==> src/rtl/mano_ctrl_seq.sv <==
// Mano basic computer control sequencer: owns the timing counter and run flag,
// decodes IR and issues per-cycle register, memory and bus controls.
module mano_ctrl_seq (
  input  logic        CLK,
  input  logic        RST,
  input  logic [15:0] IN_IR,
  input  logic        DR_ZERO,
  output logic [2:0]  t,
  output logic [7:0]  D,
  output logic        I,
  output logic        S,
  output logic [2:0]  BUS_SEL,
  output logic        LD_AR,
  output logic        LD_IR,
  output logic        LD_PC,
  output logic        LD_DR,
  output logic        INR_PC,
  output logic        INR_AR,
  output logic        INR_DR,
  output logic        MEM_WR,
  output logic        ALU_EN,
  output logic        EXEC_RR,
  output logic        EXEC_IO
);

  typedef enum logic [2:0] {
    T0, T1, T2, T3, T4, T5, T6, T7
  } tstate_e;

  typedef enum logic [2:0] {
    BUS_NONE, BUS_AR, BUS_PC, BUS_DR,
    BUS_AC, BUS_IR, BUS_TR, BUS_MEM
  } bus_e;

  tstate_e    t_q, t_d;
  logic [7:0] d_q, d_d;
  logic       i_q, i_d;
  logic       s_q, s_d;

  bus_e bus;
  logic clr;
  logic ld_ar, ld_ir, ld_pc, ld_dr;
  logic inr_pc, inr_ar, inr_dr;
  logic mem_wr, alu_en, exec_rr, exec_io;

  // Address field and remaining RR/IO bits are consumed by the datapath.
  logic unused_ir;
  assign unused_ir = ^IN_IR[11:1];

  always_ff @(posedge CLK) begin
    if (RST) begin
      t_q <= T0;
      d_q <= '0;
      i_q <= 1'b0;
      s_q <= 1'b1;
    end else begin
      t_q <= t_d;
      d_q <= d_d;
      i_q <= i_d;
      s_q <= s_d;
    end
  end

  always_comb begin
    t_d     = t_q;
    d_d     = d_q;
    i_d     = i_q;
    s_d     = s_q;
    clr     = 1'b0;
    bus     = BUS_NONE;
    ld_ar   = 1'b0;
    ld_ir   = 1'b0;
    ld_pc   = 1'b0;
    ld_dr   = 1'b0;
    inr_pc  = 1'b0;
    inr_ar  = 1'b0;
    inr_dr  = 1'b0;
    mem_wr  = 1'b0;
    alu_en  = 1'b0;
    exec_rr = 1'b0;
    exec_io = 1'b0;

    if (s_q && !RST) begin
      t_d = tstate_e'(t_q + 3'd1);
      unique case (t_q)
        T0: begin
          bus   = BUS_PC;
          ld_ar = 1'b1;
        end
        T1: begin
          bus    = BUS_MEM;
          ld_ir  = 1'b1;
          inr_pc = 1'b1;
        end
        T2: begin
          d_d   = 8'd1 << IN_IR[14:12];
          i_d   = IN_IR[15];
          bus   = BUS_IR;
          ld_ar = 1'b1;
        end
        T3: begin
          if (d_q[7]) begin
            clr = 1'b1;
            if (i_q) begin
              exec_io = 1'b1;
            end else begin
              exec_rr = 1'b1;
              if (IN_IR[0]) s_d = 1'b0;
            end
          end else if (i_q) begin
            bus   = BUS_MEM;
            ld_ar = 1'b1;
          end
        end
        T4: begin
          unique case (1'b1)
            d_q[0], d_q[1], d_q[2], d_q[6]: begin
              bus   = BUS_MEM;
              ld_dr = 1'b1;
            end
            d_q[3]: begin
              bus    = BUS_AC;
              mem_wr = 1'b1;
              clr    = 1'b1;
            end
            d_q[4]: begin
              bus   = BUS_AR;
              ld_pc = 1'b1;
              clr   = 1'b1;
            end
            d_q[5]: begin
              bus    = BUS_PC;
              mem_wr = 1'b1;
              inr_ar = 1'b1;
            end
            default: clr = 1'b1;
          endcase
        end
        T5: begin
          unique case (1'b1)
            d_q[0], d_q[1], d_q[2]: begin
              alu_en = 1'b1;
              clr    = 1'b1;
            end
            d_q[5]: begin
              bus   = BUS_AR;
              ld_pc = 1'b1;
              clr   = 1'b1;
            end
            d_q[6]: inr_dr = 1'b1;
            default: clr = 1'b1;
          endcase
        end
        T6: begin
          clr = 1'b1;
          if (d_q[6]) begin
            bus    = BUS_DR;
            mem_wr = 1'b1;
            inr_pc = DR_ZERO;
          end
        end
        T7: clr = 1'b1;
        default: clr = 1'b1;
      endcase
      if (clr) t_d = T0;
    end
  end

  assign t       = t_q;
  assign D       = d_q;
  assign I       = i_q;
  assign S       = s_q;
  assign BUS_SEL = bus;
  assign LD_AR   = ld_ar;
  assign LD_IR   = ld_ir;
  assign LD_PC   = ld_pc;
  assign LD_DR   = ld_dr;
  assign INR_PC  = inr_pc;
  assign INR_AR  = inr_ar;
  assign INR_DR  = inr_dr;
  assign MEM_WR  = mem_wr;
  assign ALU_EN  = alu_en;
  assign EXEC_RR = exec_rr;
  assign EXEC_IO = exec_io;

endmodule

==> config.mk <==
export PLATFORM = asap7
export DESIGN_NAME = mano_ctrl_seq
export DESIGN_NICKNAME = d
export VERILOG_FILES = /design/src/rtl/mano_ctrl_seq.sv
export SDC_FILE = /design/constraint.sdc
export NUM_CORES = 1
export LEC_CHECK = 0
export BUFFER_PORTS_ARGS = -buffer_cell BUFx4_ASAP7_75t_R
export CORE_AREA = 1 1 6.5 6.7
export CORNER = TC
export DETAILED_ROUTE_END_ITERATION = 10
export DIE_AREA = 0 0 7.5 7.7
export GPL_TIMING_DRIVEN = 0
export PLACE_DENSITY = 0.82
export SLEW_MARGIN = 20
export SYNTH_ARGS = -nofsm -noshare
export SYNTH_HDL_FRONTEND = slang
export SYNTH_SLANG_ARGS = --single-unit
==> constraint.sdc <==
# times in ps, capacitances in fF
create_clock -name CLK -period 267 [get_ports CLK]
set_clock_uncertainty 10 [all_clocks]
set_input_delay 40.05 -clock CLK [delete_from_list [all_inputs] [get_ports CLK]]
set_output_delay 40.05 -clock CLK [all_outputs]
set_load 1 [all_outputs]
==> asap7_excerpts/config.mk <==
# Some lines of asap7/config.mk
# A value set with ?= is a default, which the design's own settings replace.
export DONT_USE_CELLS          = *x1p*_ASAP7* *xp*_ASAP7*
export DONT_USE_CELLS          += SDF* ICG*
export IO_PLACER_H             ?= M4
export IO_PLACER_V             ?= M5
export PLACE_DENSITY ?= 0.60
export MIN_ROUTING_LAYER       ?= M2
export MIN_CLK_ROUTING_LAYER   ?= M4
export MAX_ROUTING_LAYER       ?= M7
==> asap7_excerpts/tech.lef <==
# Some lines of asap7/lef/asap7_tech_1x_201209.lef
LAYER M1
  TYPE ROUTING ;
  DIRECTION VERTICAL ;
  PITCH 0.036 ;
  WIDTH 0.018 ;
END M1
LAYER M2
  TYPE ROUTING ;
  DIRECTION HORIZONTAL ;
  WIDTH 0.018 ;
  PITCH 0.045 0.036 ;
END M2
LAYER M3
  TYPE ROUTING ;
  DIRECTION VERTICAL ;
  PITCH 0.036 ;
  WIDTH 0.018 ;
END M3
LAYER M4
  TYPE ROUTING ;
  DIRECTION HORIZONTAL ;
  PITCH 0.048 ;
  WIDTH 0.024 ;
END M4
LAYER M5
  TYPE ROUTING ;
  DIRECTION VERTICAL ;
  PITCH 0.048 ;
  WIDTH 0.024 ;
END M5
LAYER M6
  TYPE ROUTING ;
  DIRECTION HORIZONTAL ;
  PITCH 0.064 ;
  WIDTH 0.032 ;
END M6
LAYER M7
  TYPE ROUTING ;
  DIRECTION VERTICAL ;
  PITCH 0.064 ;
  WIDTH 0.032 ;
  TYPE ROUTING ;
  DIRECTION VERTICAL ;
END M7
# Some lines of asap7/lef/asap7sc7p5t_28_R_1x_220121a.lef
SITE asap7sc7p5t
  CLASS CORE ;
  SIZE 0.054 BY 0.270 ;
END asap7sc7p5t
==> asap7_excerpts/setRC.tcl <==
# Some lines of asap7/setRC.tcl
# Resistance in kohm and capacitance in fF, per um of wire. Final timing uses extracted values instead.
set_layer_rc -layer M2 -resistance 4.62311E-02 -capacitance 1.84542E-01
set_layer_rc -layer M3 -resistance 3.63251E-02 -capacitance 1.53955E-01
set_layer_rc -layer M4 -resistance 2.03083E-02 -capacitance 1.89434E-01
set_layer_rc -layer M5 -resistance 1.93005E-02 -capacitance 1.71593E-01
set_layer_rc -layer M6 -resistance 1.18619E-02 -capacitance 1.76146E-01
set_layer_rc -layer M7 -resistance 1.25311E-02 -capacitance 1.47030E-01
set_wire_rc -signal -resistance 3.23151E-02 -capacitance 1.73323E-01
set_wire_rc -clock -resistance 5.13971E-02 -capacitance 1.44549E-01
==> asap7_excerpts/cells.lib <==
/* Parts of the Liberty data used for synthesis and timing (excerpt, values as in the source). It
   holds, for a selection of cell families, the type with the most instances after synthesis (run
   1). Some cells of the worst setup path after synthesis (run 1) are included. Delay tables are
   given for some arcs of that path. All files have the units and conditions of the first. Other
   cells, attributes and tables are omitted. */
/* asap7/lib/NLDM/asap7sc7p5t_AO_RVT_TT_nldm_211120.lib.gz */
library (asap7sc7p5t_AO_RVT_TT_nldm_211120) {
  delay_model : table_lookup;
  capacitive_load_unit (1,ff);
  leakage_power_unit : "1pW";
  time_unit : "1ps";
  voltage_unit : "1V";
  nom_temperature : 25;
  nom_voltage : 0.7;
  operating_conditions (PVT_0P7V_25C) {
    process : 1;
    temperature : 25;
    voltage : 0.7;
  }
  lu_table_template (delay_template_7x7_x1) {
    variable_1 : input_net_transition;
    variable_2 : total_output_net_capacitance;
  }
  cell (AOI21x1_ASAP7_75t_R) {
    area : 0.11664;
    pin (Y) {
      direction : output;
      function : "(!A1 * !B) + (!A2 * !B)";
      timing () {
        related_pin : "A2";
        timing_sense : negative_unate;
        timing_type : combinational;
        cell_rise (delay_template_7x7_x1) {
          index_1 ("5, 10, 20, 40, 80, 160, 320");
          index_2 ("0.36, 0.72, 1.44, 2.88, 5.76, 11.52, 23.04");
          values ( \
            "8.81627, 10.2534, 13.0825, 18.6841, 29.846, 52.1161, 96.6249", \
            "10.205, 11.6247, 14.4887, 20.0967, 31.2791, 53.5571, 98.0454", \
            "12.4691, 14.1163, 17.1697, 22.8172, 33.9947, 56.2696, 100.784", \
            "15.6743, 17.6764, 21.3561, 27.8388, 39.3208, 61.6117, 106.311", \
            "20.0445, 22.7222, 27.3163, 35.4464, 48.9634, 72.4076, 117.14", \
            "26.1347, 29.6034, 35.6474, 46.218, 63.007, 91.2883, 138.723", \
            "35.3782, 39.8761, 47.9934, 61.3944, 83.2175, 118.549, 175.997" \
          );
        }
      }
    }
    pin (A1) {
      direction : input;
      capacitance : 1.11252;
    }
    pin (A2) {
      direction : input;
      capacitance : 0.963289;
    }
    pin (B) {
      direction : input;
      capacitance : 1.13437;
    }
  }
}
/* asap7/lib/NLDM/asap7sc7p5t_INVBUF_RVT_TT_nldm_220122.lib.gz */
library (asap7sc7p5t_INVBUF_RVT_TT_nldm_211120) {
  cell (INVx1_ASAP7_75t_R) {
    area : 0.04374;
    leakage_power () {
      value : 51.1588;
    }
    pin (Y) {
      direction : output;
      function : "!A";
    }
    pin (A) {
      direction : input;
      capacitance : 0.619928;
    }
  }
}
/* asap7/lib/NLDM/asap7sc7p5t_OA_RVT_TT_nldm_211120.lib.gz */
library (asap7sc7p5t_OA_RVT_TT_nldm_211120) {
  cell (OA21x2_ASAP7_75t_R) {
    area : 0.10206;
    leakage_power () {
      value : 177.822;
    }
    pin (Y) {
      direction : output;
      function : "(A1 * B) + (A2 * B)";
    }
    pin (A1) {
      direction : input;
      capacitance : 0.554684;
    }
    pin (A2) {
      direction : input;
      capacitance : 0.584891;
    }
    pin (B) {
      direction : input;
      capacitance : 0.572654;
    }
  }
}
/* asap7/lib/NLDM/asap7sc7p5t_SEQ_RVT_TT_nldm_220123.lib */
library (asap7sc7p5t_SEQ_RVT_TT_nldm_220123) {
  lu_table_template (delay_template_7x7) {
    variable_1 : input_net_transition;
    variable_2 : total_output_net_capacitance;
  }
  cell (DFFHQNx1_ASAP7_75t_R) {
    area : 0.2916;
    leakage_power () {
      value : 229.737;
    }
    pin (QN) {
      direction : output;
      function : "IQN";
      timing () {
        related_pin : "CLK";
        timing_sense : non_unate;
        timing_type : rising_edge;
        cell_fall (delay_template_7x7) {
          index_1 ("5, 10, 20, 40, 80, 160, 320");
          index_2 ("0.72, 1.44, 2.88, 5.76, 11.52, 23.04, 46.08");
          values ( \
            "45.3965, 50.6291, 58.9449, 71.3712, 92.0028, 130.155, 205.035", \
            "47.1353, 52.3665, 60.6831, 73.1098, 93.7363, 131.906, 206.78", \
            "50.4067, 55.6394, 63.9543, 76.3841, 97.0178, 135.181, 210.049", \
            "56.0443, 61.2689, 69.5821, 82.014, 102.663, 140.816, 215.688", \
            "63.7522, 69.0054, 77.3232, 89.7627, 110.403, 148.556, 223.446", \
            "74.2208, 79.4393, 87.7537, 100.194, 120.85, 159.017, 233.905", \
            "88.24, 93.4425, 101.744, 114.199, 134.848, 173.039, 247.907" \
          );
        }
      }
    }
    pin (CLK) {
      direction : input;
      capacitance : 0.474736;
    }
    pin (D) {
      direction : input;
      capacitance : 0.558822;
    }
    ff (IQN,IQNN) {
      clocked_on : "CLK";
      next_state : "!D";
    }
  }
}
/* asap7/lib/NLDM/asap7sc7p5t_SIMPLE_RVT_TT_nldm_211120.lib.gz */
library (asap7sc7p5t_SIMPLE_RVT_TT_nldm_211120) {
  cell (AND4x1_ASAP7_75t_R) {
    area : 0.10206;
    leakage_power () {
      value : 92.1278;
    }
    pin (Y) {
      direction : output;
      function : "(A * B * C * D)";
    }
    pin (A) {
      direction : input;
      capacitance : 0.59462;
    }
    pin (B) {
      direction : input;
      capacitance : 0.552521;
    }
    pin (C) {
      direction : input;
      capacitance : 0.549304;
    }
    pin (D) {
      direction : input;
      capacitance : 0.567779;
    }
  }
}
; ---- Word level (Yosys, flattened, before mapping)
; Index checks and enable logic that the tools add are counted.
[word_totals]
ff_bits = 13
inputBits = 19
[classes]
n_mux = 47
shift = 1
n_reduce_logical = 11
eq_ne = 7
bitwise_logic = 1
n_addsub = 1
[ops]
columns = op, n
row1 = $mux W1, 35
row2 = $pmux W3 S7, 1
row3 = $eq A3 B3 Y1 const B, 4
row4 = $mux W3, 4
row5 = $pmux W3 S4, 1
row6 = $pmux W1 S2, 4
row7 = $shl A1 B3 Y8 const A, 1
row8 = $eq A3 B2 Y1 const B, 2
row9 = $reduce_or A2 Y1, 3
row10 = $reduce_and A5 Y1, 1
row11 = $reduce_or A5 Y1, 1
row12 = $pmux W1 S4, 1
row13 = $reduce_or A4 Y1, 1
row14 = $add A3 B1 Y3 const B, 1
row15 = $eq A3 B1 Y1 const B, 1
row16 = $logic_not A3 Y1, 1
row17 = $reduce_or A3 Y1, 1
row18 = $mux W2, 1
row19 = $reduce_and A2 Y1, 1
row20 = $logic_and A1 B1 Y1, 1
row21 = $logic_not A1 Y1, 1
row22 = $not A1 Y1, 1

; ---- Logic depth before layout (Yosys ltp)
; Gate-level depths: netlist (run 1).
[logic_depth]
word_depth = 5
depth_mapped = 6
ltp_nobuf = 4

; ---- Least setup slack after synthesis (run 1)
; Ideal clock, no wire load.
[synth_path]
kind = reg-to-reg
startpoint = reg s_q (netlist: S)
endpoint = reg d_q[0] (netlist: D[0])
path_buffers = 2
path_stages_with_launch = 7
t_arrival_ps = 218.4
period_less_slack_ps = 248.9
setup_slack_ps = 18.1
setup_time_ps = 20.6
cell_sequence = DFFHQNx1 > BUFx6f > OR2x6 > OR4x1 > BUFx6f > OR4x1 > AOI21x1
[synth_between]
elab_chain_len = 2
[synth_lines]
columns = element, line
row1 = start: declaration, 38  ; logic s_q, s_d;
row2 = start signal: assignment, 55  ; s_q <= 1'b1;
row3 = start signal: assignment, 60  ; s_q <= s_d;
row4 = $logic_and A1 B1 Y1, 83  ; if (s_q && !RST) begin
row5 = $reduce_and A2 Y1 (no line), --
row6 = end signal: assignment, 53  ; d_q <= '0;
row7 = end signal: assignment, 58  ; d_q <= d_d;
row8 = end: declaration, 36  ; logic [7:0] d_q, d_d;
; No other way between the ends.
; A chain may end at the register's enable or synchronous reset.

; ---- Final worst setup path (run 1)
[layout_path]
startpoint = reg t_q[0] (netlist: t[0])
endpoint = out BUS_SEL[0]
[layout_between]
elab_chain_len = 3
[layout_lines]
columns = element, line
row1 = start: declaration, 35  ; tstate_e t_q, t_d;
row2 = start signal: assignment, 57  ; t_q <= t_d;
row3 = $eq A3 B3 Y1 (tied with other cells), 85  ; unique case (t_q)
row4 = $pmux W3 S7 (*), 85
row5 = $mux W3 (*), 83
row6 = end: declaration, 12  ; output logic [2:0] BUS_SEL,
; Every way passes the cells marked *; elsewhere a longest branch is shown, timed or not.

; ---- Cells and area after synthesis (run 1), for the excerpt's cell types
[synth_cell_usage]
columns = lib_cell, n, area_um2
row1 = INVx1, 17, 0.744
row2 = DFFHQNx1, 13, 3.791
row3 = OA21x2, 13, 1.327
row4 = AND4x1, 12, 1.225
row5 = AOI21x1, 3, 0.350
row6 = other types (19), 66, 6.474
row7 = total, 124, 13.909

; ---- Cell delays on the worst setup path before layout (run 1)
; Ideal clock, no wire load.
[synth_launch]
kind = reg-to-reg
launch_clock_arrival_ps = 0.0
[synth_path_arcs]
columns = lib_cell, pins, edges, input_slew_ps, fanout, output_load_fF, cell_delay_ps, out_arrival_ps
row1 = DFFHQNx1, CLK -> QN, rise -> fall, 0.0, 1, 1.20, 47.2, 47.2
row2 = BUFx6f, A -> Y, fall -> fall, 22.9, 8, 6.93, 25.1, 72.3
row3 = OR2x6, A -> Y, fall -> fall, 12.8, 3, 2.25, 26.9, 99.2
row4 = OR4x1, D -> Y, fall -> fall, 10.6, 2, 1.72, 43.1, 142.4
row5 = BUFx6f, A -> Y, fall -> fall, 21.2, 10, 6.27, 24.2, 166.6
row6 = OR4x1, D -> Y, fall -> fall, 12.0, 1, 0.96, 39.4, 206.0
row7 = AOI21x1, A2 -> Y, fall -> rise, 15.8, 1, 0.56, 12.4, 218.4
[synth_capture]
t_arrival_ps = 218.4
required_ps = 236.4
setup_slack_ps = 18.1

==> flow_summary.ini, run 1 <==
[outcome]
violations = setup timing
outcome = finished with violations

[cells_and_area]
drive_gt1_share_pct = 53.6
final_common_cell = BUFx4
fin_area_um2 = 21.3
syn2layout_area_growth_pct = 52.9
num_antenna_cells = 0
mostFrequentLayoutCells = BUFx4, INVx1, BUFx3
fin_nets = 199

[clocking]
cts_root_buf = BUFx2
clockBufferDepth = 2
clock_latency_ps = 44
clkSinkCount = 13
clk_pin_slew_ps = 27
htree_levels = 1
cts_tree = built
numCtsBuffers = 3

[placed_design]
hpwlAfterDp_um = 250
gp_congestion = 0.458
dp_slack_ps = -13.0
dpl_cell_area_um2 = 18.4
port_buffers = 33

[synth]
yosys.cell_types.count = 24
async_flop_share_pct = 0
syn_area_per_cell_um2 = 0.112
ys_top_cells_by_area = DFFHQNx1, OA21x2, AND4x1
synthFlopType = DFFHQNx1
yosysTopAreaCellShare_pct = 27.3
syn_area_um2 = 13.9
yosysWarnings = 1
syn_inst = 124
seq_area_frac_synth_pct = 27.3
syn_nets = 143
ys_ff_latch = 13
yosysTopAreaCell = DFFHQNx1

[routing]
ant_nets = 0
drt_iter0_drc = 8
wl_m2_um = 122
drc_errors = 0
vias = 1338
finalWirelength_um = 340
viasPerCell = 6.11
dr_wl_m4_um = 36
routedWlPerCell_um = 1.55
wl_m3_um = 160
drt_first_pass_iters = 2

[global_routing]
grt_pass1_wl_um = 563
overflow = 0
grt_max_degree = 11
grtUsageTotal_pct = 7.51
grt_pass1_vias = 1281

[critical_path]
start_kind = register
path_delay_family = compound AO/OA/AOI/OAI gates
crit_buf_inv = 2
path_cells = BUFx3 > OR2x6 > AO21x1 > AO32x1 > OA21x2 > BUFx6f
critPathKind = reg2out
worstPathRequired_ps = 217
cp-end-kind = primary output
crit_slowest_cell = DFFHQNx1
cpPeakStageDelay_ps = 65
cp.arrival_ps = 259
cp_max_fo = 3

[timing]
worstMarginPinSlew_ps = 55.1
hold_viol_final = 0
post-route-period-util_pct = 116
min_period_ps = 309
drv_slew = 0
rsz0062_at_grt = yes
setup_violations = 12
max_freq_mhz = 3240
max_slew_margin_pct = 82.8
fin_ws_ps = -41.6

[power]
vdd_drop_max_uv = 5230
powerDensity_mw_per_mm2 = 7500
swShare_pct = 27.5
seq_power_share_pct = 38.2
comb_power_share_pct = 31.9
p_sw_w = 0.0000439
internal_power_w = 0.000116
pwr-share-clk_pct = 29.9
power.leakage_nw = 26.1

[run]
drv_cap = 0

[floorplanning]
row_count = 20
io_pins = 46
die_h_um = 7.70
dieArea_um2 = 57.8
start_util_pct = 47.2
core_um2 = 29.5
die_w_um = 7.50

[worst_hold_path]
hp-class = in2reg
## Yosys cell counts (2+ instances only)
cell and count:
OA211x2 2, OR4x1 4, NAND2x1 4, AND4x1 12
OR3x1 3, AND3x1 10, AND2x2 7, AOI21x1 3
DFFHQNx1 13, OAI21x1 4, AND5x1 3, NOR2x1 7
INVx1 17, AO21x1 5, BUFx2 5, OA21x2 13
BUFx6f 3, OR2x2 3
## per-stage QoR
step / total power, W / std cells / utilization (%) / hold WS, ps / setup TNS, ps
floorplan: 0.0000897 / 124 / - / 41.6 / 0
global placement: 0.000102 / 197 / 62.6 / 42.9 / -7.05
finish: 0.000159 / 219 / 72.2 / 9.20 / -300
CTS: 0.000154 / 214 / 69.5 / 9.11 / -330
global route: 0.000165 / 219 / 72.2 / 8.33 / -417
detailed placement: 0.000103 / 197 / 62.6 / 43.3 / -13.0
## timing repair
| item | in CTS | in global routing |
|---|---|---|
| endpoints found under the hold margin | 2 | 0 |
| gates resized for setup | 11 | 18 |
| cloned | 1 | 1 |
| pin swaps | 6 | 6 |
| setup endpoints to repair | 14 | 16 |
| setup buffers | 11 | 4 |
| hold buffers | 1 | 0 |
## power groups by stage
stage               clock [W]  combinational [W]  sequential, W
floorplan                   0          0.0000268      0.0000629
global placement            0          0.0000391      0.0000630
detailed placement          0          0.0000395      0.0000630
CTS                 0.0000478          0.0000458      0.0000607
global route        0.0000508          0.0000528      0.0000609
finish              0.0000477          0.0000509      0.0000609
## per-layer routing
layer / share of wire, % / global-route usage (%)
M2: 36 / 15.2
M3: 47 / 15.1
M4: 11 / 2.33
M5: 5.6 / 4.00
M6: 0 / 0
M7: 0 / 0
## cells by family (layout without fill, tap and decap cells)
group	Yosys count	count (layout)	synth area share, %
xor gates and xnor gates	1	1	1.15
AOI/OAI and AO/OA	29	29	22.5
buffers and inverters	27	82	12.2
and+or+nand+nor	54	54	36.9
DFF	13	13	27.3
## final cells by class
type,instances,area (um^2)
Clock buffer,4,0.423
Fill cell,151,8.18
Timing Repair Buffer,51,5.15
Sequential cell,13,3.79
Multi-Input combinational cell,84,8.63
Tap cell,40,1.17
Inverter,18,0.875
Buffer,9,1.24
## registers in the layout, indices dropped and copies added (netlist names)
register / flops
t: 3
I: 1
S: 1
D: 8
## worst min-delay path, cell delays in order
cell and delay (ps):
BUFx2 14, BUFx6f 18, AOI21x1 8
## worst paths after layout
kind | start | slack, ps | depth (start not counted) | end
worst min register to register | D[4] | 64 | 3 | D[4]
worst max register to register | S | 5 | 7 | D[4]
worst min-delay path | RST | 9 | 3 | D[4]
worst max-delay path | t[0] | -42 | 6 | BUS_SEL[0]
No activity file was read; power rests on OpenSTA's default activity.
==> run 2, diff against run 1 <==
--- a/config.mk
+++ b/config.mk
@@ -5,13 +5,14 @@
 export SDC_FILE = /design/constraint.sdc
 export NUM_CORES = 1
 export LEC_CHECK = 0
+export ABC_AREA = 1
 export BUFFER_PORTS_ARGS = -buffer_cell BUFx4_ASAP7_75t_R
-export CORE_AREA = 1 1 6.5 6.7
+export CORE_AREA = 1 1 6.6 6.8
 export CORNER = TC
 export DETAILED_ROUTE_END_ITERATION = 10
-export DIE_AREA = 0 0 7.5 7.7
+export DIE_AREA = 0 0 7.6 7.8
 export GPL_TIMING_DRIVEN = 0
-export PLACE_DENSITY = 0.82
+export PLACE_DENSITY = 0.83
 export SLEW_MARGIN = 20
 export SYNTH_ARGS = -nofsm -noshare
 export SYNTH_HDL_FRONTEND = slang
==> constraint.sdc (replaced) <==
# times in ps, capacitances in fF
create_clock -name CLK -period 373 [get_ports CLK]
set_clock_uncertainty 10 [all_clocks]
set_input_delay 55.95 -clock CLK [delete_from_list [all_inputs] [get_ports CLK]]
set_output_delay 55.95 -clock CLK [all_outputs]
set_load 1 [all_outputs]
==> flow_summary.ini, run 2 <==
[global_routing]
busiest_layer = M3
grt_max_degree = 11
use_m4_pct = 2.83
overflow = 0
grtUsagem2_pct = 13.2
grt_pass1_vias = 1241
gr-usage-m3_pct = 14.1
grtUsageTotal_pct = 6.66
grt_pass1_wl_um = 512

[timing]
max_freq_mhz = 2820
fin_ws_ps = 18.5
hold_slack_ps = 17.8
rsz0062_at_grt = no
min_period_ps = 354
fin_setup_tns_ps = 0
hold_viol_final = 0
drv_slew = 0
post-route-period-util_pct = 95.0
worstMarginPinSlew_ps = 72.9
max_slew_margin_pct = 77.2
setup_violations = 0

[routing]
drt_iter0_drc = 11
dr_wl_m4_um = 26
routedWlPerCell_um = 1.45
drc_errors = 0
ant_nets = 0
wl_m2_um = 104
vias = 1215
finalWirelength_um = 299
drt_first_pass_iters = 2
wl_m3_um = 152
viasPerCell = 5.90

[synth]
synthFlopType = DFFHQNx1
seq_area_frac_synth_pct = 25.7
yosysTopAreaCellShare_pct = 25.7
syn_inst = 126
synth_xor_xnor_area_share_pct = 1.09
yosys.area_share.simple_pct = 33.6
yosysTopAreaCell = DFFHQNx1
synth_fa_ha_area_share_pct = 0
yosysMostFrequentCell = AOI21x1
ys_ff_latch = 13
yosys.cell_types.count = 30
syn_nets = 145
syn_area_per_cell_um2 = 0.117
async_flop_share_pct = 0
synth_comb_area_leader = simple AND/OR/NAND/NOR gates
synth_compound_area_share_pct = 27.9
yosysWarnings = 1
synth_common_cells = AOI21x1, INVx1, NOR2x1
ys_top_cells_by_area = DFFHQNx1, AOI21x1, NOR2x1
syn_area_um2 = 14.8

[cells_and_area]
num_antenna_cells = 0
largest_reg_flops = 8
final_common_cell = BUFx4
fin_nets = 184
mostFrequentLayoutCells = BUFx4, AOI21x1, INVx1
drive_gt1_share_pct = 36.6
syn2layout_area_growth_pct = 34.6

[floorplanning]
die_h_um = 7.80
row_count = 21
core_um2 = 31.5
die_w_um = 7.60
dieArea_um2 = 59.3
io_pins = 46
start_util_pct = 46.8

[critical_path]
cp-end-kind = primary output
worstPathRequired_ps = 307
reg2reg_slack_ps = 120
crit_start = S
critPathKind = reg2out
endpoint = MEM_WR
r2r_cells = 7
r2r_end = D[2]
r2r-start = S
cp_max_fo = 10
start_kind = register
cp.arrival_ps = 289

[placed_design]
dp_slack_ps = 60.1
hpwlAfterDp_um = 250
port_buffers = 34
gp_congestion = 0.493

[clocking]
clock_latency_ps = 43
postCtsHoldBufs = 0
htree_levels = 1
cts_tree = built
clk_pin_slew_ps = 25
clockBufferDepth = 2
cts_root_buf = BUFx2
numCtsBuffers = 3
cts_resized = 0
clkSinkCount = 13
postCtsSetupBuffers = 0

[power]
comb_power_share_pct = 25.0
pwr-share-clk_pct = 32.8
internal_power_w = 0.0000742
vdd_drop_max_uv = 4690
swShare_pct = 28.9
power.leakage_nw = 20.8
p_sw_w = 0.0000302
powerDensity_mw_per_mm2 = 5250
seq_power_share_pct = 42.2

[outcome]
outcome = complete, no violations

[run]
drv_cap = 0

[worst_hold_path]
hp-class = in2reg
[run 2: changes by cell type after synthesis, moves of 3 or more]
cell,delta
AOI21x1,+13
OA21x2,-12
AND4x1,-9
NOR2x1,+7
AND3x1,-6
NAND2x1,+6
OAI21x1,+6
OR3x1,+6
OR4x1,-4
AND2x2,-3
AND5x1,-3
BUFx2,-3
BUFx6f,-3
OR2x2,-3
[run 2: per-stage QoR]
step	instances	power [W]	util, %	cell area, um^2
global placement	202	0.0000717	61.7	19.5
detailed placement	202	0.0000721	61.7	19.5
CTS	206	0.000104	63.1	19.9
finish	206	0.000104	63.1	19.9
global route	206	0.000107	63.1	19.9
floorplan	126	0.0000632	-	14.8
[run 2: cells by family after synthesis]
family | count (synthesis)
buf+inv | 26
compound gates | 35
xor+xnor | 1
simple gates | 51
flops | 13
[run 2: power by group through the flow]
stage	combinational (W)	sequential, W	clock [W]
after global placement	0.0000259	0.0000458	0
after floorplan	0.0000174	0.0000458	0
after CTS	0.0000263	0.0000441	0.0000341
after global routing	0.0000273	0.0000442	0.0000355
final	0.0000261	0.0000441	0.0000342
after detailed placement	0.0000262	0.0000459	0
[run 2: area by class of cell]
class	count	area, um^2
clock buffers	4	0.423
plain buffers	5	0.612
multi-input cells	87	9.24
fillers	201	11.6
well taps	42	1.22
inverters	21	1.12
repair buffers	34	3.47
flip-flops and latches	13	3.79
[run 2: worst min path at each step]
stage | from | endpoint | depth (start not counted)
floorplan | RST | t[0] | 1
global placement | S | S | 1
global route | RST | t[0] | 2
detailed placement | S | S | 1
CTS | RST | t[0] | 2
finish | RST | t[0] | 2
[run 2: worst max-delay path, stage by stage, from the launching register on]
cell	delay (ps)
DFFHQNx1	77
INVx5	14
NAND2x2	34
INVx6	21
NAND2x2	24
NOR2x2	14
OR3x1	31
BUFx4	26
[run 2: per-layer routing]
layer,vias up,part of all wire [%]
M7,-,0
M6,0,0
M5,0,5.4
M4,25,8.7
M3,72,51
M2,628,35
M1,490,-
==> run 3, diff against run 2 <==
--- a/config.mk
+++ b/config.mk
@@ -12,6 +12,7 @@
 export DETAILED_ROUTE_END_ITERATION = 10
 export DIE_AREA = 0 0 7.6 7.8
 export GPL_TIMING_DRIVEN = 0
+export MAX_ROUTING_LAYER = M5
 export PLACE_DENSITY = 0.83
 export SLEW_MARGIN = 20
 export SYNTH_ARGS = -nofsm -noshare
==> flow_summary.ini, run 3 (same netlist as run 2, synthesis figures left out) <==
[outcome]
outcome = complete, no violations

[routing]
vias = 1228
drt_first_pass_iters = 2
routedWlPerCell_um = 1.45
drc_errors = 0
viasPerCell = 5.96
ant_nets = 0
drt_iter0_drc = 4
finalWirelength_um = 298

[power]
total_power_w = 0.000104
comb_power_share_pct = 24.9
pwr-share-clk_pct = 32.9
p_sw_w = 0.0000303
vdd_drop_max_uv = 4700
swShare_pct = 29.0
power.leakage_nw = 20.8
powerDensity_mw_per_mm2 = 5250
seq_power_share_pct = 42.2
internal_power_w = 0.0000742

[global_routing]
overflow = 0
busiest_layer = M3
grt_pass1_wl_um = 513
grt_pass1_vias = 1237
grtUsageTotal_pct = 8.69
grt_max_degree = 11
grtUsagem2_pct = 13.4
use_m4_pct = 2.55
gr-usage-m3_pct = 14.2

[critical_path]
path_delay_family = simple AND/OR/NAND/NOR gates
crit_top_cell = NAND2x2
cp_max_fo = 10
cpPeakStageDelay_ps = 77
worstPathRequired_ps = 307
cp-end-kind = primary output
crit_slowest_cell = DFFHQNx1
cp.arrival_ps = 288
path_cells = INVx5 > NAND2x2 > INVx6 > NAND2x2 > NOR2x2 > OR3x1 > BUFx4
critPathKind = reg2out
crit_buf_inv = 3
start_kind = register

[timing]
fin_setup_tns_ps = 0
max_slew_margin_pct = 77.2
setup_violations = 0
rsz0062_at_grt = no
drv_slew = 0
min_period_ps = 354
post-route-period-util_pct = 94.9
fin_ws_ps = 19.1
max_freq_mhz = 2830
worstMarginPinSlew_ps = 72.8
hold_viol_final = 0

[cells_and_area]
multi_input_area_um2 = 9.24
mostFrequentLayoutCells = BUFx4, AOI21x1, INVx1
fillerInstances = 201
syn2layout_area_growth_pct = 34.6
final_common_cell = BUFx4
fin_area_um2 = 19.9
fin_nets = 184
drive_gt1_share_pct = 36.6
num_antenna_cells = 0
regArea_um2 = 3.79
finish.utilization_pct = 63.1
largest_reg_flops = 8

[clocking]
postCtsSetupBuffers = 0
cts_root_buf = BUFx2
cts_tree = built
postCtsHoldBufs = 0
clock_latency_ps = 43
clockBufferDepth = 2
cts_resized = 0
clk_pin_slew_ps = 26
numCtsBuffers = 3
htree_levels = 1
clkSinkCount = 13

[floorplanning]
start_util_pct = 46.8
dieArea_um2 = 59.3
die_w_um = 7.60
row_count = 21
io_pins = 46
die_h_um = 7.80
core_um2 = 31.5

[placed_design]
hpwlAfterDp_um = 250
gp_congestion = 0.545
port_buffers = 34
dp_slack_ps = 60.0
dpl_cell_area_um2 = 19.5

[run]
drv_cap = 0

[worst_hold_path]
hp-class = in2reg
## run 3: power groups by stage
stage	clock network (W)	registers, W	logic [W]
after global placement	0	0.0000458	0.0000259
after CTS	0.0000341	0.0000441	0.0000263
after global routing	0.0000355	0.0000442	0.0000273
after floorplan	0	0.0000458	0.0000174
final	0.0000343	0.0000441	0.0000261
after detailed placement	0	0.0000459	0.0000262
## run 3: per-stage QoR
stage,std cells,hold WS [ps]
floorplan,126,40.7
global placement,202,57.2
detailed placement,202,58.2
CTS,206,17.8
global route,206,16.3
finish,206,17.6
## run 3: routing by layer
| metal | routed length (um) | up-vias |
|---|---|---|
| M1 | - | 490 |
| M2 | 108 | 644 |
| M3 | 151 | 69 |
| M4 | 21 | 25 |
| M5 | 16 | 0 |
| M6 | 0 | 0 |
| M7 | 0 | - |
## run 3: worst register-to-register path, stage delays in order, from the launching register on
cell	delay [ps]
DFFHQNx1	75
INVx5	16
NAND2x2	25
INVx6	23
AND2x4	34
BUFx12f	28
OAI21x1	13
AOI21x1	16
## run 3: layout make-up
class / instances / share of cell area, %
multi-input cells: 87 / 46.5
flip-flops and latches: 13 / 19.1
repair buffers: 34 / 17.4
well taps: 42 / 6.16
inverters: 21 / 5.65
plain buffers: 5 / 3.08
clock buffers: 4 / 2.13
## run 3: path summary, 6_finish.rpt
kind | startpoint | end | slack [ps] | cells past startpoint
setup reg to reg | S | D[2] | 121 | 7
hold / removal | RST | t[0] | 18 | 2
hold reg to reg | S | S | 57 | 1
setup / recovery | S | MEM_WR | 19 | 7
